--- src/rtl/write_xbar_datapath_pkg.sv ---
// Shared widths, response codes and payload packing helpers for the write crossbar.
// Payload layouts (MSB first): AW {addr, id}, W {data, strb, last, id}, B {resp, id}.
package axi_xbar_pkg;

   // Index width that never collapses to zero bits for a single port.
   function automatic int idx_w(input int n);
      return (n > 1) ? $clog2(n) : 1;
   endfunction

   localparam int NUM_OUTSTANDING_TRANS_DEF = 2;
   localparam int ADDR_WIDTH_DEF            = 32;
   localparam int DATA_WIDTH_DEF            = 32;
   localparam int IDW                       = idx_w(NUM_OUTSTANDING_TRANS_DEF);
   localparam int STRB_W                    = DATA_WIDTH_DEF / 8;
   localparam int BRESP_W                   = 2;

   localparam logic [BRESP_W-1:0] BRESP_OKAY   = 2'b00;
   localparam logic [BRESP_W-1:0] BRESP_SLVERR = 2'b10;

   function automatic int aw_pl_w(input int addr_w, input int id_w);
      return addr_w + id_w;
   endfunction

   function automatic int w_pl_w(input int data_w, input int id_w);
      return data_w + data_w / 8 + 1 + id_w;
   endfunction

   function automatic int b_pl_w(input int id_w);
      return BRESP_W + id_w;
   endfunction

endpackage

--- src/rtl/write_xbar_datapath_skid.sv ---
// axi_skid_buffer: 2-entry registered FIFO. Head entry drives dout; full/empty
// decode only the registered count, so downstream valid never depends on ready.
// Ports: clk, clr (async, active-low), push/din (write), pop (read head),
//        dout (head payload), full (2 held), empty (0 held).
module axi_skid_buffer #(
   parameter int WIDTH = 8
) (
   input  logic             clk,
   input  logic             clr,
   input  logic             push,
   input  logic [WIDTH-1:0] din,
   input  logic             pop,
   output logic [WIDTH-1:0] dout,
   output logic             full,
   output logic             empty
);

   logic [WIDTH-1:0] ent0_q, ent0_d;
   logic [WIDTH-1:0] ent1_q, ent1_d;
   logic [1:0]       cnt_q, cnt_d;

   assign dout  = ent0_q;
   assign full  = (cnt_q == 2'd2);
   assign empty = (cnt_q == 2'd0);

   always_comb begin
      ent0_d = ent0_q;
      ent1_d = ent1_q;
      cnt_d  = cnt_q;
      if (pop && !empty) begin
         ent0_d = ent1_q;
         cnt_d  = cnt_q - 2'd1;
      end
      // Push lands after any pop, so push+pop at count 1 refills the head.
      if (push && !full) begin
         if (cnt_d == 2'd0) ent0_d = din;
         else               ent1_d = din;
         cnt_d = cnt_d + 2'd1;
      end
   end

   always_ff @(posedge clk or negedge clr) begin
      if (!clr) begin
         ent0_q <= '0;
         ent1_q <= '0;
         cnt_q  <= 2'd0;
      end else begin
         ent0_q <= ent0_d;
         ent1_q <= ent1_d;
         cnt_q  <= cnt_d;
      end
   end

endmodule

--- src/rtl/write_xbar_datapath.sv ---
// write_xbar_datapath: write-path payload crossbar driven by write_arbiter grant/sel.
// AW and W beats route master->slave through per-slave skid buffers; B responses
// route slave->master through per-master skid buffers. Also feeds the arbiter.
// Ports: clk, clr (async, active-low); m_aw_*/m_w_*/m_b_* master side;
//        s_aw_*/s_w_*/s_b_* slave side; *_grant_f/*_sel_f from arbiter;
//        AW_valid_f/AW_addr_f/AW_id_f/W_id_f/B_ready_f/B_valid_f to arbiter.
module write_xbar_datapath
   import axi_xbar_pkg::*;
#(
   parameter  int M                     = 2,
   parameter  int S                     = 2,
   parameter  int NUM_OUTSTANDING_TRANS = 2,
   parameter  int ADDR_WIDTH            = 32,
   parameter  int DATA_WIDTH            = 32,
   localparam int IDP = idx_w(NUM_OUTSTANDING_TRANS),
   localparam int STP = DATA_WIDTH / 8,
   localparam int MSW = idx_w(M),
   localparam int SSW = idx_w(S)
) (
   input  logic                    clk,
   input  logic                    clr,
   input  logic [M-1:0]            m_aw_valid,
   output logic [M-1:0]            m_aw_ready,
   input  logic [M*ADDR_WIDTH-1:0] m_aw_addr,
   input  logic [M*IDP-1:0]        m_aw_id,
   input  logic [M-1:0]            m_w_valid,
   output logic [M-1:0]            m_w_ready,
   input  logic [M*DATA_WIDTH-1:0] m_w_data,
   input  logic [M*STP-1:0]        m_w_strb,
   input  logic [M-1:0]            m_w_last,
   input  logic [M*IDP-1:0]        m_w_id,
   output logic [M-1:0]            m_b_valid,
   input  logic [M-1:0]            m_b_ready,
   output logic [M*BRESP_W-1:0]    m_b_resp,
   output logic [M*IDP-1:0]        m_b_id,
   output logic [S-1:0]            s_aw_valid,
   input  logic [S-1:0]            s_aw_ready,
   output logic [S*ADDR_WIDTH-1:0] s_aw_addr,
   output logic [S*IDP-1:0]        s_aw_id,
   output logic [S-1:0]            s_w_valid,
   input  logic [S-1:0]            s_w_ready,
   output logic [S*DATA_WIDTH-1:0] s_w_data,
   output logic [S*STP-1:0]        s_w_strb,
   output logic [S-1:0]            s_w_last,
   output logic [S*IDP-1:0]        s_w_id,
   input  logic [S-1:0]            s_b_valid,
   output logic [S-1:0]            s_b_ready,
   input  logic [S*BRESP_W-1:0]    s_b_resp,
   input  logic [S*IDP-1:0]        s_b_id,
   input  logic [M-1:0]            AW_grant_f,
   input  logic [M-1:0]            W_grant_f,
   input  logic [M*SSW-1:0]        AW_sel_f,
   input  logic [M*SSW-1:0]        W_sel_f,
   input  logic [S-1:0]            B_grant_f,
   input  logic [S*MSW-1:0]        B_sel_f,
   output logic [M-1:0]            AW_valid_f,
   output logic [M*ADDR_WIDTH-1:0] AW_addr_f,
   output logic [M*IDP-1:0]        AW_id_f,
   output logic [M*IDP-1:0]        W_id_f,
   output logic [M-1:0]            B_ready_f,
   output logic [S-1:0]            B_valid_f
);

   localparam int AW_W = aw_pl_w(ADDR_WIDTH, IDP);
   localparam int W_W  = w_pl_w(DATA_WIDTH, IDP);
   localparam int B_W  = b_pl_w(IDP);

   logic [AW_W-1:0] m_aw_pl [M];
   logic [W_W-1:0]  m_w_pl  [M];
   logic [B_W-1:0]  s_b_pl  [S];
   logic [SSW-1:0]  aw_sel  [M];
   logic [SSW-1:0]  w_sel   [M];
   logic [MSW-1:0]  b_sel   [S];

   logic [AW_W-1:0] aw_din [S], aw_dout [S];
   logic [W_W-1:0]  w_din  [S], w_dout  [S];
   logic [B_W-1:0]  b_din  [M], b_dout  [M];
   logic [S-1:0]    aw_push, aw_full, aw_empty, aw_claim;
   logic [S-1:0]    w_push,  w_full,  w_empty,  w_claim;
   logic [M-1:0]    b_push,  b_full,  b_empty,  b_claim;

   // Readies stay low until the first clock after reset release.
   logic            run_q, run_d;
   logic [S-1:0]    b_pulse_q, b_pulse_d;

   assign AW_valid_f = m_aw_valid;
   assign AW_addr_f  = m_aw_addr;
   assign AW_id_f    = m_aw_id;
   assign W_id_f     = m_w_id;
   assign B_ready_f  = ~b_full;
   assign B_valid_f  = b_pulse_q;

   for (genvar m = 0; m < M; m++) begin : g_mst
      assign m_aw_pl[m] = {m_aw_addr[m*ADDR_WIDTH +: ADDR_WIDTH], m_aw_id[m*IDP +: IDP]};
      assign m_w_pl[m]  = {m_w_data[m*DATA_WIDTH +: DATA_WIDTH], m_w_strb[m*STP +: STP],
                           m_w_last[m], m_w_id[m*IDP +: IDP]};
      assign aw_sel[m]  = AW_sel_f[m*SSW +: SSW];
      assign w_sel[m]   = W_sel_f[m*SSW +: SSW];

      axi_skid_buffer #(.WIDTH(B_W)) u_b_buf (
         .clk(clk), .clr(clr), .push(b_push[m]), .din(b_din[m]),
         .pop(m_b_ready[m]), .dout(b_dout[m]), .full(b_full[m]), .empty(b_empty[m])
      );
      assign m_b_valid[m]                = !b_empty[m];
      assign m_b_resp[m*BRESP_W +: BRESP_W] = b_dout[m][IDP +: BRESP_W];
      assign m_b_id[m*IDP +: IDP]        = b_dout[m][IDP-1:0];
   end

   for (genvar s = 0; s < S; s++) begin : g_slv
      assign s_b_pl[s] = {s_b_resp[s*BRESP_W +: BRESP_W], s_b_id[s*IDP +: IDP]};
      assign b_sel[s]  = B_sel_f[s*MSW +: MSW];

      axi_skid_buffer #(.WIDTH(AW_W)) u_aw_buf (
         .clk(clk), .clr(clr), .push(aw_push[s]), .din(aw_din[s]),
         .pop(s_aw_ready[s]), .dout(aw_dout[s]), .full(aw_full[s]), .empty(aw_empty[s])
      );
      axi_skid_buffer #(.WIDTH(W_W)) u_w_buf (
         .clk(clk), .clr(clr), .push(w_push[s]), .din(w_din[s]),
         .pop(s_w_ready[s]), .dout(w_dout[s]), .full(w_full[s]), .empty(w_empty[s])
      );

      assign s_aw_valid[s]                     = !aw_empty[s];
      assign s_aw_addr[s*ADDR_WIDTH +: ADDR_WIDTH] = aw_dout[s][IDP +: ADDR_WIDTH];
      assign s_aw_id[s*IDP +: IDP]             = aw_dout[s][IDP-1:0];
      assign s_w_valid[s]                      = !w_empty[s];
      assign s_w_data[s*DATA_WIDTH +: DATA_WIDTH] = w_dout[s][IDP+1+STP +: DATA_WIDTH];
      assign s_w_strb[s*STP +: STP]            = w_dout[s][IDP+1 +: STP];
      assign s_w_last[s]                       = w_dout[s][IDP];
      assign s_w_id[s*IDP +: IDP]              = w_dout[s][IDP-1:0];
   end

   // A destination is claimed by the lowest-index granted source, even when its
   // buffer is full, so an illegal dual grant never lets a higher index slip in.
   always_comb begin
      aw_push    = '0;
      aw_claim   = '0;
      m_aw_ready = '0;
      w_push     = '0;
      w_claim    = '0;
      m_w_ready  = '0;
      for (int s = 0; s < S; s++) begin
         aw_din[s] = '0;
         w_din[s]  = '0;
      end
      for (int m = 0; m < M; m++) begin
         if (run_q && AW_grant_f[m] && (int'(aw_sel[m]) < S) && !aw_claim[aw_sel[m]]) begin
            aw_claim[aw_sel[m]] = 1'b1;
            m_aw_ready[m]       = !aw_full[aw_sel[m]];
            if (m_aw_valid[m] && !aw_full[aw_sel[m]]) begin
               aw_push[aw_sel[m]] = 1'b1;
               aw_din[aw_sel[m]]  = m_aw_pl[m];
            end
         end
         if (run_q && W_grant_f[m] && (int'(w_sel[m]) < S) && !w_claim[w_sel[m]]) begin
            w_claim[w_sel[m]] = 1'b1;
            m_w_ready[m]      = !w_full[w_sel[m]];
            if (m_w_valid[m] && !w_full[w_sel[m]]) begin
               w_push[w_sel[m]] = 1'b1;
               w_din[w_sel[m]]  = m_w_pl[m];
            end
         end
      end
   end

   always_comb begin
      b_push    = '0;
      b_claim   = '0;
      s_b_ready = '0;
      for (int m = 0; m < M; m++) b_din[m] = '0;
      for (int s = 0; s < S; s++) begin
         if (run_q && B_grant_f[s] && (int'(b_sel[s]) < M) && !b_claim[b_sel[s]]) begin
            b_claim[b_sel[s]] = 1'b1;
            s_b_ready[s]      = !b_full[b_sel[s]];
            if (s_b_valid[s] && !b_full[b_sel[s]]) begin
               b_push[b_sel[s]] = 1'b1;
               b_din[b_sel[s]]  = s_b_pl[s];
            end
         end
      end
      b_pulse_d = s_b_valid & s_b_ready;
      run_d     = 1'b1;
   end

   always_ff @(posedge clk or negedge clr) begin
      if (!clr) begin
         run_q     <= 1'b0;
         b_pulse_q <= '0;
      end else begin
         run_q     <= run_d;
         b_pulse_q <= b_pulse_d;
      end
   end

endmodule

--- config.mk ---
export PLATFORM = asap7
export DESIGN_NAME = write_xbar_datapath
export DESIGN_NICKNAME = d
export VERILOG_FILES = /design/src/rtl/write_xbar_datapath_pkg.sv /design/src/rtl/write_xbar_datapath_skid.sv /design/src/rtl/write_xbar_datapath.sv
export SDC_FILE = /design/constraint.sdc
export NUM_CORES = 1
export LEC_CHECK = 0
export BUFFER_PORTS_ARGS = -buffer_cell BUFx3_ASAP7_75t_R
export CAP_MARGIN = 30
export CORE_MARGIN = 1.5
export CORE_UTILIZATION = 39
export CORNER = WC
export DETAILED_ROUTE_END_ITERATION = 10
export PLACE_DENSITY = 0.66
export SLEW_MARGIN = 30
export SYNTH_ARGS = -nofsm -noshare
export SYNTH_HDL_FRONTEND = slang
export SYNTH_HIERARCHICAL = 1
export SYNTH_MINIMUM_KEEP_SIZE = 0
export SYNTH_SLANG_ARGS = --single-unit
--- constraint.sdc ---
# times in ps, capacitances in fF
create_clock -name clk -period 532 [get_ports clk]
set_input_delay 79.8 -clock clk [delete_from_list [all_inputs] [get_ports clk]]
set_output_delay 79.8 -clock clk [all_outputs]
set_load 0.5 [all_outputs]
# After elaboration in Yosys (flattened, before gate mapping)
# Cells that the tools add are included.
dict set report word_totals {
  regBits 311
  inputBits 174
  output_inout_bits 234
}
dict set report op_classes {
  n_addsub 12
  order_cmp 24
  eq_ne 6
  n_mux 111
  n_bitwise 20
  n_reduce_logical 84
}
# cell count
set op_table {}
lappend op_table {{38-bit 2-to-1 mux} 8}
lappend op_table {{76-bit 2-to-1 mux} 4}
lappend op_table {{33-bit 2-to-1 mux} 8}
lappend op_table {{66-bit 2-to-1 mux} 4}
lappend op_table {{76-bit AND} 1}
lappend op_table {{76-bit bitwise mux} 1}
lappend op_table {{38-bit demux with 1-bit select} 2}
lappend op_table {{66-bit AND} 1}
lappend op_table {{66-bit bitwise mux} 1}
lappend op_table {{33-bit demux with 1-bit select} 2}
lappend op_table {{2-bit 2-to-1 mux} 27}
lappend op_table {{1-bit logical AND} 42}
lappend op_table {{1-bit 2-to-1 mux} 33}
lappend op_table {{1-bit logical NOT} 24}
lappend op_table {{2-bit logical NOT} 12}
lappend op_table {{3-bit 2-to-1 mux} 8}
lappend op_table {{6-bit 2-to-1 mux} 4}
lappend op_table {{2-bit by 1-bit adder with 2-bit output (second input constant)} 6}
lappend op_table {{2-bit equality test (second input constant)} 6}
lappend op_table {{2-bit >= comparator (second input constant)} 6}
lappend op_table {{1-bit by 2-bit < comparator with 1-bit output (second input constant)} 6}
lappend op_table {{2-bit by 1-bit < comparator with 1-bit output (second input constant)} 6}
lappend op_table {{1-bit NOT with 2-bit output} 6}
lappend op_table {{2-bit AND reduction} 6}
lappend op_table {{10 further kinds} 33}

# Logic depth before layout (Yosys ltp)
# Gate-level depths: netlist of run 1.
dict set report depth {
  depth_word 13
  ltp_mapped 13
  mapped_depth_nobuf 9
}

# Hierarchy
# Netlist of run 1, hierarchy kept.
# mod instances cells_per_inst area_per_inst_um2 seq_area_each_um2
set by_module_without_submodules {}
lappend by_module_without_submodules {{axi_skid_buffer at g_slv[0].u_w_buf ...} 2 355 56.206 29.568}
lappend by_module_without_submodules {{axi_skid_buffer at g_slv[0].u_aw_buf ...} 2 311 48.843 25.777}
lappend by_module_without_submodules {write_xbar_datapath 1 562 52.896 1.137}
lappend by_module_without_submodules {{axi_skid_buffer at g_mst[0].u_b_buf} 1 49 6.765 3.033}
lappend by_module_without_submodules {{axi_skid_buffer at g_mst[1].u_b_buf} 1 47 6.751 3.033}

# Least setup slack after synthesis of run 1
# OpenSTA, ideal clock, no wires.
dict set report synth_path {
  path_type {register -> register}
  startpoint {register g_slv[1].u_aw_buf.cnt_q[1]}
  endpoint {register g_slv[1].u_aw_buf.ent0_q[10]}
  arrival_time_ps 551.8
  t_required_ps 497.8
  setup_slack_ps -54.0
  stages_incl_launch_ff 13
  path_buffers 4
  cell_sequence {DFFASRHQNx1 -> INVx1 -> AND2x2 -> INVx1 -> AND5x2 -> BUFx3 -> AO21x1 -> AND2x2 -> OA21x2 -> BUFx3 -> BUFx12f -> BUFx3 -> AO22x2}
}
dict set report synth_between {
  elab_chain_cells 12
}
# element line
set synth_rtl {}
lappend synth_rtl {{start, declared} write_xbar_datapath_skid.sv:20} ;# logic [1:0] cnt_q, cnt_d;
lappend synth_rtl {{start signal, assigned} write_xbar_datapath_skid.sv:50} ;# cnt_q <= cnt_d;
lappend synth_rtl {{2-bit equality test (*)} write_xbar_datapath_skid.sv:23} ;# assign full = (cnt_q == 2'd2);
lappend synth_rtl {{net aw_full[1]} write_xbar_datapath.sv:78} ;# logic [S-1:0] aw_push, aw_full, aw_empty, aw_claim;
lappend synth_rtl {{1-bit 2-to-1 mux (implied by the code) (2 in series)} write_xbar_datapath.sv:149} ;# if (m_aw_valid[m] && !aw_full[aw_sel[m]]) begin
lappend synth_rtl {{1-bit logical NOT} write_xbar_datapath.sv:149}
lappend synth_rtl {{1-bit logical AND} write_xbar_datapath.sv:149}
lappend synth_rtl {{2-bit 2-to-1 mux} write_xbar_datapath.sv:149}
lappend synth_rtl {{2-bit 2-to-1 mux} write_xbar_datapath.sv:146} ;# if (run_q && AW_grant_f[m] && (int'(aw_sel[m]) < S) && !aw_claim[aw_sel[m]]) begin
lappend synth_rtl {{2-bit bitwise OR (no source line)} n/a}
lappend synth_rtl {{2-bit 2-to-1 mux} write_xbar_datapath.sv:149}
lappend synth_rtl {{2-bit 2-to-1 mux (*)} write_xbar_datapath.sv:146}
lappend synth_rtl {{net aw_push[1]} write_xbar_datapath.sv:78}
lappend synth_rtl {{1-bit logical AND (*)} write_xbar_datapath_skid.sv:35} ;# if (push && !full) begin
lappend synth_rtl {{33-bit 2-to-1 mux (*)} write_xbar_datapath_skid.sv:35}
lappend synth_rtl {{end signal, assigned} write_xbar_datapath_skid.sv:48} ;# ent0_q <= ent0_d;
lappend synth_rtl {{end, declared} write_xbar_datapath_skid.sv:18} ;# logic [WIDTH-1:0] ent0_q, ent0_d;
# Mark *: on every way through the listed nets, which the timed path passes. The rest lies on a longest branch. The select of a mux whose other input is x is not followed.
# A chain may end at the register's enable or synchronous reset.

# Final worst setup path of run 1
dict set report layout_path {
  startpoint {register run_q}
  endpoint {register g_slv[1].u_aw_buf.ent0_q[0]}
}
dict set report layout_between {
  elab_chain_cells 10
}
# element line
set layout_rtl {}
lappend layout_rtl {{start, declared} write_xbar_datapath.sv:83} ;# logic run_q, run_d;
lappend layout_rtl {{start signal, assigned} write_xbar_datapath.sv:189} ;# run_q <= run_d;
lappend layout_rtl {{1-bit logical AND (2 in series)} write_xbar_datapath.sv:146}
lappend layout_rtl {{2-bit 2-to-1 mux} write_xbar_datapath.sv:146}
lappend layout_rtl {{1-bit 2-to-1 mux (implied by the code) (2 in series)} write_xbar_datapath.sv:146}
lappend layout_rtl {{1-bit logical NOT} write_xbar_datapath.sv:146}
lappend layout_rtl {{1-bit logical AND} write_xbar_datapath.sv:146}
lappend layout_rtl {{2-bit 2-to-1 mux (*)} write_xbar_datapath.sv:146}
lappend layout_rtl {{net aw_push[1]} write_xbar_datapath.sv:78}
lappend layout_rtl {{1-bit logical AND (*)} write_xbar_datapath_skid.sv:35}
lappend layout_rtl {{33-bit 2-to-1 mux (*)} write_xbar_datapath_skid.sv:35}
# Marked as above.

==> results of run 1 <==
==> metal layers <==
| metal | vias to the layer above | part of all wire [%] | GRT usage [%] |
|---|---|---|---|
| M3 | 1810 | 49 | 20.9 |
| M2 | 11600 | 33 | 22.3 |
| M6 | 0 | 0.18 | 0.140 |
| M5 | 6 | 4.5 | 2.61 |
| M4 | 267 | 14 | 4.08 |
| M7 | - | 0 | 0 |
| M1 | 7346 | - | - |
==> state kept, by name (all words and copies together), names as in the netlist <==
signal / cells
g_slv.u_w_buf/dout: 76
g_slv.u_w_buf/ent1_q: 76
g_slv.u_aw_buf/dout: 66
g_slv.u_aw_buf/ent1_q: 66
g_mst.u_b_buf/dout: 6
g_mst.u_b_buf/ent1_q: 6
g_mst.u_b_buf/cnt_q: 4
g_slv.u_aw_buf/cnt_q: 4
g_slv.u_w_buf/cnt_q: 4
B_valid_f: 2
run_q: 1
==> what timing repair did <==
action	in CTS	in global routing
setup buffers	5	6
hold buffers	9	0
pin swaps	0	2
endpoints found under the hold margin	76	0
setup endpoints to repair	5	34
cloned	3	0
==> cell usage after synthesis (all sizes together) <==
cell type  count  area share, %
AND2          22           0.78
AND3          80            2.5
AND4           8           0.31
AND5           3           0.25
AO21         322             10
AO22         152            7.9
AO221          2           0.11
AO32         150            6.3
AOI21        148            6.2
BUF          391             13
DFFASRHQN    311             43
INV          194            3.2
NAND2         17           0.58
NOR2         156            4.9
OA21          13           0.48
OA211          9           0.38
OR3            2          0.063
TIEHI          7           0.11
XNOR2          3           0.18
==> worst paths after layout <==
check                                               to  slack, ps  depth (start not counted)
max                          g_slv[1].u_aw_buf/dout[0]          8                          8
min                                       B_valid_f[1]          8                          3
max reg2reg                  g_slv[1].u_aw_buf/dout[0]          8                          8
min reg2reg                   g_slv[0].u_w_buf/dout[5]        108                          2
max in group asynchronous  g_slv[1].u_w_buf/ent1_q[10]        316                          7
min in group asynchronous   g_slv[0].u_aw_buf/dout[15]         30                          4
==> final cells by class <==
type / count / area (um^2) / share of cell area, %
timing repair buffer: 515 / 46.8 / 14.7
tie: 312 / 13.6 / 4.29
clock inverter: 3 / 0.306 / 0.0963
tap: 246 / 7.17 / 2.26
inverter: 194 / 8.84 / 2.78
sequential: 311 / 118 / 37.1
multi-input combinational: 1087 / 115 / 36.1
timing repair inverter: 1 / 0.0583 / 0.0183
clock buffer: 33 / 8.37 / 2.63
==> worst max-delay path: stages (launching register included) <==
cell         delay, ps
DFFASRHQNx1        110
INVx4               26
BUFx6f              37
AND5x2              63
AO21x2              37
AND2x2              37
OA21x2              64
BUFx3               62
AO22x1              45
==> power breakdown <==
part | total, uW | leakage, uW | internal, uW | switching, uW
registers | 1060 | 0.777 | 908 | 147
logic | 1000 | 2.10 | 581 | 419
clock network | 458 | 0.183 | 258 | 199
total | 2520 | 3.06 | 1750 | 765
==> cell families after synthesis <==
family                 count (synthesis)  share of synthesized area, %
AO/OA/AOI/OAI                        796                          31.8
buffers and inverters                585                          15.8
flip-flops                           311                          42.6
AND/OR/NAND/NOR                      288                          9.45
other                                  7                         0.111
XOR/XNOR                               3                         0.185
==> through the flow <==
| step | worst slack [ps] | instance area, um^2 | power, uW | hold slack, ps |
|---|---|---|---|---|
| final | 8.26 | 318 | 2520 | 8.19 |
| after global routing | -4.22 | 318 | 2600 | 2.53 |
| after CTS | -5.55 | 316 | 2520 | 3.42 |
| after detailed placement | 9.07 | 306 | 2060 | 100 |
| after global placement | 13.6 | 305 | 2040 | 100 |
| after floorplan | -13.4 | 292 | 1740 | 51.6 |
==> run metrics, run 1 <==
CTS HTree Levels 1; router iterations before antenna repair 4; Worst Setup SP run_q; Placed Cells 2638; ANT cells 0; outcome complete, no violations; Die Height 29.6 um; CP Max Fanout 10; drt drc 0; Final Hold Viols 0; Post-Syn Area 277 um^2; Netlist cell types 34; port bufs 407; commonest non-fill, non-tap cell in the layout BUFx3; Core ar. 703 um^2; die area 878 um^2; Setup crit end kind register; largest net degree at the start of global routing 64; layout cell share with drive strength beyond 1 32.3%; Die Width 29.6 um; DRT antenna net count 0; setup violators final 0; initial drt markers 480; final-stage net count 2616; commonest cells after routing, fill and taps aside BUFx3, TIEHIx1, DFFASRHQNx1; # clock sinks 311; unrepaired setup endpoints after global routing yes; Max-slew headroom 35.4%; CTS Buf Count 20; Fillers 3428; worst-case clock buffer depth 3; # rows 98; Clock Latency Late Sink 128 ps; Avg Cell Area, Syn 0.139 um^2; HP Class in -> reg; routability cong. 0.604; Worst Setup Start Kind register; GRT Total Usage 10.2%; pins over their slew limit 0; global-route wire length before repair 11300 um; leakage power 3.06 uW; post-layout min period 524 ps; period utilization 98.4%; WS Path Type reg -> reg; DR WL M4 1070 um; vias per std cell 7.79; Root Driver BUFx8; vias in the first global route 18700; # IOs 408; Clock Skew 11.2 ps; detailed-placement wirelength estimate 5770 um; P&R area growth vs syn 15.0%; Max Clk Rate 1910 MHz; Post-Synthesis Cells 1990; clock-pin slew on the worst setup and hold paths 29 ps; maxcap violations 0; fin cells 2702; setup TNS 0 ps; Data required, critical path 622 ps; GRT Residual Overflow 0; maximum vdd drop 3850 uV; DR WL M3 3800 um; routed vias 21000; post-synthesis sequential area ratio 42.6%; Worst Max-Slew Pin Slew 207 ps; crit path DAT 614 ps; reg-to-reg startpoint run_q; per-cell routed wire length 2.88 um; hold_sp s_b_valid[1]; CTS tree built; Syn. warnings 38; M2 Routed Length 2540 um; cell area power density 7910 mW/mm^2; fin util 45.2%; WL final 7770 um; flops & latches, synth 311; initial core utilization 39.3%
No activity file was read; power rests on OpenSTA's default activity.
==> inputs of run 2 (changes only) <==
--- a/config.mk
+++ b/config.mk
@@ -5,13 +5,14 @@
 export SDC_FILE = /design/constraint.sdc
 export NUM_CORES = 1
 export LEC_CHECK = 0
+export ABC_AREA = 1
 export BUFFER_PORTS_ARGS = -buffer_cell BUFx3_ASAP7_75t_R
 export CAP_MARGIN = 30
 export CORE_MARGIN = 1.5
 export CORE_UTILIZATION = 39
 export CORNER = WC
 export DETAILED_ROUTE_END_ITERATION = 10
-export PLACE_DENSITY = 0.66
+export PLACE_DENSITY = 0.65
 export SLEW_MARGIN = 30
 export SYNTH_ARGS = -nofsm -noshare
 export SYNTH_HDL_FRONTEND = slang
==> run metrics, run 2 <==
CP top delay family simple AND/OR/NAND/NOR gates (was compound AO/OA/AOI/OAI gates); P&R area growth vs syn 19.9% (was 15.0%); initial core utilization 39.5% (was 39.3%); pre-CTS setup slack 5.92 ps (was 9.07 ps); clock-pin slew on the worst setup and hold paths 22 ps (was 29 ps); DR WL M4 738 um (was 1070 um); reg-to-reg startpoint run_q (unchanged); setup violators final 0 (unchanged); Root Driver BUFx8 (unchanged); Core ar. 798 um^2 (was 703 um^2); Worst Max-Slew Pin Slew 214 ps (was 207 ps); Worst Setup Start Kind register (unchanged); GRT Residual Overflow 0 (unchanged); DRT antenna net count 0 (unchanged); Post-Synthesis Cells 2431 (was 1990); WP buf/inv 4 (was 3); final-stage net count 3273 (was 2616); routed vias 22100 (was 21000); unrepaired setup endpoints after global routing yes (unchanged); M2 Routed Length 2720 um (was 2540 um); CTS Buf Count 21 (was 20); fin util 47.4% (was 45.2%); Syn. warnings 38 (unchanged); ys async rst share 100% (unchanged); Synth top cells by count INVx1, OAI21x1, DFFASRHQNx1, NAND2x1, AND2x2 (was DFFASRHQNx1, AO21x1, BUFx2, INVx1, NOR2x1); Reg2Reg Depth 12 (was 8); area fraction of the dominant cell type after synthesis 37.4% (was 42.6%); maximum vdd drop 2530 uV (was 3850 uV); global-route wire length before repair 11700 um (was 11300 um); initial drt markers 291 (was 480); Clock Skew 13.6 ps (was 11.2 ps); max incr delay on CP 103 ps (was 110 ps); port bufs 407 (unchanged); Data required, critical path 624 ps (was 622 ps); final worst setup slack 11.0 ps (was 8.26 ps); FF-to-FF End g_slv[0].u_w_buf/dout[33] (was g_slv[1].u_aw_buf/dout[0]); Max-slew headroom 33.1% (was 35.4%); post-synthesis sequential area ratio 37.4% (was 42.6%); router iterations before antenna repair 4 (unchanged); Finished Cell Area 378 um^2 (was 318 um^2); commonest cells after routing, fill and taps aside INVx1, OAI21x1, BUFx3 (was BUFx3, TIEHIx1, DFFASRHQNx1); synth top area cells DFFASRHQNx1, OAI21x1, NAND3x1, INVx1, NAND2x1 (was DFFASRHQNx1, AO21x1, AO22x2, BUFx2, AO32x1); # rows 104 (was 98); per-cell routed wire length 2.26 um (was 2.88 um); Die Width 31.4 um (was 29.6 um); CP Max Fanout 26 (was 10); # clock sinks 311 (unchanged); HP Class in -> async (was in -> reg); flops & latches, synth 311 (unchanged); largest net degree at the start of global routing 56 (was 64); die area 988 um^2 (was 878 um^2); # IOs 408 (unchanged); Setup crit end kind register (unchanged); detailed-placement wirelength estimate 5920 um (was 5770 um); maxcap violations 0 (unchanged); routability cong. 0.549 (was 0.604); Crit-path slowest cell DFFASRHQNx1 (unchanged); drt drc 0 (unchanged); Max Clk Rate 1920 MHz (was 1910 MHz); WL final 7630 um (was 7770 um); CTS tree built (unchanged); leakage power 4.03 uW (was 3.06 uW); vias per std cell 6.55 (was 7.79); Netlist cell types 25 (was 34); dpl cell area 364 um^2 (was 306 um^2); Final Total Pwr 2390 uW (was 2520 uW); vias in the first global route 21300 (was 18700); WS Path Type reg -> reg (unchanged); Synth area leader DFFASRHQNx1 (unchanged); Avg Cell Area, Syn 0.130 um^2 (was 0.139 um^2); Die Height 31.4 um (was 29.6 um); post-layout min period 521 ps (was 524 ps); most instantiated library cell after synthesis INVx1 (was DFFASRHQNx1); pins over their slew limit 0 (unchanged); crit path DAT 613 ps (was 614 ps); Synth Flop Type DFFASRHQNx1 (unchanged); Post-Syn Area 315 um^2 (was 277 um^2); cell area power density 6330 mW/mm^2 (was 7910 mW/mm^2); CTS HTree Levels 1 (unchanged); ANT cells 0 (unchanged); GRT Total Usage 9.14% (was 10.2%); outcome complete, no violations (unchanged); crit-path cells INVx4 > NAND2x2 > NOR2x1 > NAND2x1 > BUFx3 > NAND3x1 > NAND2x2 > INVx3 > NOR2x2 > BUFx12f > AND2x2 > OAI21x1 (was INVx4 > BUFx6f > AND5x2 > AO21x2 > AND2x2 > OA21x2 > BUFx3 > AO22x1); Final Hold Viols 0 (unchanged); R2R setup slack 11 ps (was 8 ps); Clock Latency Late Sink 131 ps (was 128 ps); period utilization 97.9% (was 98.4%); worst-case clock buffer depth 3 (unchanged); CP dominant cell by count NAND2x2; layout cell share with drive strength beyond 1 28.1% (was 32.3%); commonest non-fill, non-tap cell in the layout INVx1 (was BUFx3); DR WL M3 3830 um (was 3800 um)
==> run 2: where the power goes <==
part,internal [uW],leakage (uW),switching (uW)
Combinational,428,3.07,514
Clock,238,0.172,207
Sequential,881,0.793,120
==> run 2: how the worst max path moves through the flow <==
stage,start,slack (ps),to,cells past startpoint
floorplan,g_slv[1].u_w_buf/cnt_q[0],-3,g_slv[0].u_w_buf/ent1_q[27],15
global placement,run_q,13,g_slv[1].u_w_buf/dout[13],10
detailed placement,run_q,6,g_slv[1].u_w_buf/dout[13],10
CTS,run_q,0.6,m_w_ready[1],6
global route,g_slv[1].u_w_buf/cnt_q[0],-7,g_slv[1].u_w_buf/ent1_q[14],13
finish,run_q,11,g_slv[0].u_w_buf/dout[33],12
==> run 2: area by class of cell <==
cell class                 instances  area [um^2]
clock buffer                      28         7.54
clock inverter                     9        0.919
fill                            4098          420
inverter                         573         25.5
multi-input combinational       1339          154
sequential                       311          118
tap                              261         7.61
tie                              312         13.6
timing repair buffer             541         51.3
==> run 2: what timing repair did <==
| action | in CTS | in global routing |
|---|---|---|
| endpoints found under the setup margin | 56 | 154 |
| setup buffers | 5 | 18 |
| hold buffers | 6 | 0 |
| cloned | 0 | 2 |
| pin swaps | 3 | 7 |
| endpoints found under the hold margin | 59 | 0 |
==> run 2: worst reg2reg max path: cells and delay by family (launching register included) <==
kind | cells | stage delay (ps)
simple gates | 7 | 227
flops | 1 | 103
buf+inv | 4 | 134
compound gates | 1 | 17
==> run 2: layer usage <==
| metal | track usage [%] | vias up | share of wire (%) |
|---|---|---|---|
| M1 | - | 8348 | - |
| M2 | 19.8 | 12300 | 36 |
| M3 | 19.3 | 1183 | 50 |
| M4 | 2.94 | 292 | 9.7 |
| M5 | 2.50 | 0 | 4.4 |
| M6 | 0 | 0 | 0 |
| M7 | 0 | - | 0 |
==> run 2: kinds of logic (layout without fill, tap and decap cells) <==
logic type | after synthesis | after routing | share of synthesized area, %
buf+inv | 774 | 1151 | 14.0
other cells | 7 | 312 | 0.0971
simple gates | 699 | 699 | 24.8
flops | 311 | 311 | 37.4
xor+xnor | 10 | 10 | 0.509
compound gates | 630 | 630 | 23.2
==> run 2: metrics by stage <==
| stage | std cells | setup TNS (ps) | hold slack, ps |
|---|---|---|---|
| final | 3374 | 0 | 6.61 |
| after global routing | 3374 | -117 | 2.97 |
| after floorplan | 2736 | -82.8 | 51.6 |
| after detailed placement | 3300 | 0 | 81.7 |
| after global placement | 3296 | 0 | 81.7 |
| after CTS | 3348 | 0 | 4.44 |
==> inputs of run 3 (changes only) <==
==> constraint.sdc (replaced) <==
# times in ps, capacitances in fF
create_clock -name clk -period 450 [get_ports clk]
set_input_delay 67.5 -clock clk [delete_from_list [all_inputs] [get_ports clk]]
set_output_delay 67.5 -clock clk [all_outputs]
set_load 0.5 [all_outputs]
==> run metrics, run 3 (synthesis results as in run 2) <==
Net Sw Frac 35.1% (was 35.2%); Die Height 31.4 um (unchanged); per-cell routed wire length 2.33 um (was 2.26 um); Worst Setup Start Kind register (unchanged); maxcap violations 0 (unchanged); R2R setup slack -65 ps (was 11 ps); die area 988 um^2 (unchanged); largest net degree at the start of global routing 64 (was 56); initial drt markers 322 (was 291); crit-path cells INVx2 > NOR2x2 > INVx2 > NAND2x1 > AOI21x1 > AND2x4 > AO21x1 > INVx2 > BUFx6f > NOR2x2 > BUFx10 > NAND3x1 > OAI21x1 (was INVx4 > NAND2x2 > NOR2x1 > NAND2x1 > BUFx3 > NAND3x1 > NAND2x2 > INVx3 > NOR2x2 > BUFx12f > AND2x2 > OAI21x1); CP Max Fanout 18 (was 26); P&R area growth vs syn 30.2% (was 19.9%); internal power 1890 uW (was 1550 uW); Worst Setup SP g_slv[1].u_aw_buf/cnt_q[0] (was run_q); # IOs 408 (unchanged); CTS Buf Count 21 (unchanged); global-route wire length before repair 12400 um (was 11700 um); Reg2Reg Depth 13 (was 12); max incr delay on CP 100 ps (was 103 ps); detailed-placement wirelength estimate 6230 um (was 5920 um); FF-to-FF End g_slv[1].u_aw_buf/ent1_q[7] (was g_slv[0].u_w_buf/dout[33]); failing checks setup timing; routed vias 23500 (was 22100); # clock sinks 311 (unchanged); Crit-path slowest cell DFFASRHQNx1 (unchanged); pre-CTS setup slack -42.4 ps (was 5.92 ps); DR WL M4 985 um (was 738 um); router iterations before antenna repair 4 (unchanged); crit path DAT 606 ps (was 613 ps); worst-case clock buffer depth 3 (unchanged); Final Total Pwr 2910 uW (was 2390 uW); Root Driver BUFx8 (unchanged); Critical Path Sink g_slv[1].u_aw_buf/ent1_q[7] (was g_slv[0].u_w_buf/dout[33]); setup violators final 311 (was 0); Setup crit end kind register (unchanged); vias per std cell 6.60 (was 6.55); Clock Skew 14.1 ps (was 13.6 ps); DRT antenna net count 0 (unchanged); Core ar. 798 um^2 (unchanged); cell area power density 7100 mW/mm^2 (was 6330 mW/mm^2); commonest non-fill, non-tap cell in the layout INVx1 (unchanged); initial core utilization 39.5% (unchanged); outcome complete, but fails checks (was complete, no violations); CTS tree built (unchanged); CP dominant cell by count INVx2 (was NAND2x2); fraction of power consumed by sequential logic 40.7% (was 41.9%); unrepaired setup endpoints after global routing yes (unchanged); setup TNS -15048 ps (was 0 ps); layout cell share with drive strength beyond 1 33.4% (was 28.1%); post-layout min period 515 ps (was 521 ps); period utilization 114% (was 97.9%); M2 Routed Length 2990 um (was 2720 um); WL final 8300 um (was 7630 um); Finished Cell Area 410 um^2 (was 378 um^2); commonest cells after routing, fill and taps aside INVx1, BUFx3, OAI21x1 (was INVx1, OAI21x1, BUFx3); Max-slew headroom 41.5% (was 33.1%); CTS HTree Levels 1 (unchanged); hold_sp m_w_data[21]; final-stage net count 3462 (was 3273); pins over their slew limit 0 (unchanged); maximum vdd drop 2820 uV (was 2530 uV); vias in the first global route 21900 (was 21300); fin util 51.5% (was 47.4%); drt drc 0 (unchanged); Clock Latency Late Sink 131 ps (about the same); Worst Max-Slew Pin Slew 187 ps (was 214 ps); # rows 104 (unchanged); routability cong. 0.569 (was 0.549); net switching power figure 1020 uW (was 841 uW); GRT Total Usage 9.65% (was 9.14%); Max Clk Rate 1940 MHz (was 1920 MHz); combinational power share 41.4% (was 39.5%); Final Hold Viols 0 (unchanged); clock share of power 17.9% (was 18.6%); clock-pin slew on the worst setup and hold paths 23 ps (was 22 ps); ANT cells 0 (unchanged); leakage power 5.15 uW (was 4.03 uW); WS Path Type reg -> reg (unchanged); Die Width 31.4 um (unchanged); HP Class in -> reg (was in -> async); DR WL M3 4050 um (was 3830 um); GRT Residual Overflow 0 (unchanged); reg-to-reg startpoint g_slv[1].u_aw_buf/cnt_q[0] (was run_q); final worst setup slack -65.1 ps (was 11.0 ps); Data required, critical path 541 ps (was 624 ps); dpl cell area 376 um^2 (was 364 um^2); port bufs 407 (unchanged)
-- run 3: what timing repair did --
action / 4_1_cts / 5_1_grt
setup buffers: 33 / 36
setup endpoints to repair: 300 / 316
hold endpoints to repair: 75 / 0
gates cloned: 18 / 19
hold buffers: 9 / 0
pin swaps: 25 / 36
-- run 3: worst min path at each step --
stage          slack [ps]  cells past startpoint                           end
2_1_floorplan          39                      0                  B_valid_f[0]
3_3_place_gp           82                      1  g_slv[1].u_aw_buf/ent1_q[13]
3_5_place_dp           82                      1    g_mst[1].u_b_buf/ent1_q[0]
4_1_cts               0.8                      3    g_slv[1].u_aw_buf/cnt_q[0]
5_1_grt               0.8                      5   g_slv[0].u_w_buf/ent1_q[27]
6_report                8                      5   g_slv[0].u_w_buf/ent1_q[27]
-- run 3: critical path: cells and delay by family, from the launching register on --
family | cells | cell delay (ps)
compound gates | 3 | 75
simple gates | 5 | 131
buf+inv | 5 | 150
flops | 1 | 100
-- run 3: power by group through the flow --
stage | Sequential (uW) | Combinational (uW) | Clock (uW)
final | 1190 | 1200 | 521
after global routing | 1200 | 1280 | 550
after CTS | 1190 | 1170 | 530
after floorplan | 1180 | 756 | 0
after global placement | 1200 | 1120 | 0
after detailed placement | 1200 | 1140 | 0
-- run 3: area by class of cell --
class                   instances  area, um^2
clock buffers                  30        7.63
clock inverters                 6       0.758
fillers                      3943         387
inverters                     573        25.5
multi-input cells            1340         158
flip-flops and latches        311         118
well taps                     261        7.61
tie cells                     312        13.6
repair buffers                729        78.9
-- run 3: layer usage --
layer / up-vias / share of wire [%] / global-route usage, %
M5: 0 / 3.3 / 1.89
M4: 253 / 12 / 3.48
M6: 0 / 0 / 0
M7: - / 0 / 0
M3: 1444 / 49 / 19.7
M2: 13100 / 36 / 22.0
M1: 8723 / - / -
-- run 3: per-stage QoR --
| step | hold WS [ps] | instances |
|---|---|---|
| 6_report | 7.55 | 3562 |
| 5_1_grt | 0.780 | 3562 |
| 4_1_cts | 0.754 | 3511 |
| 3_5_place_dp | 82.2 | 3416 |
| 3_3_place_gp | 81.5 | 3414 |
| 2_1_floorplan | 39.3 | 2736 |
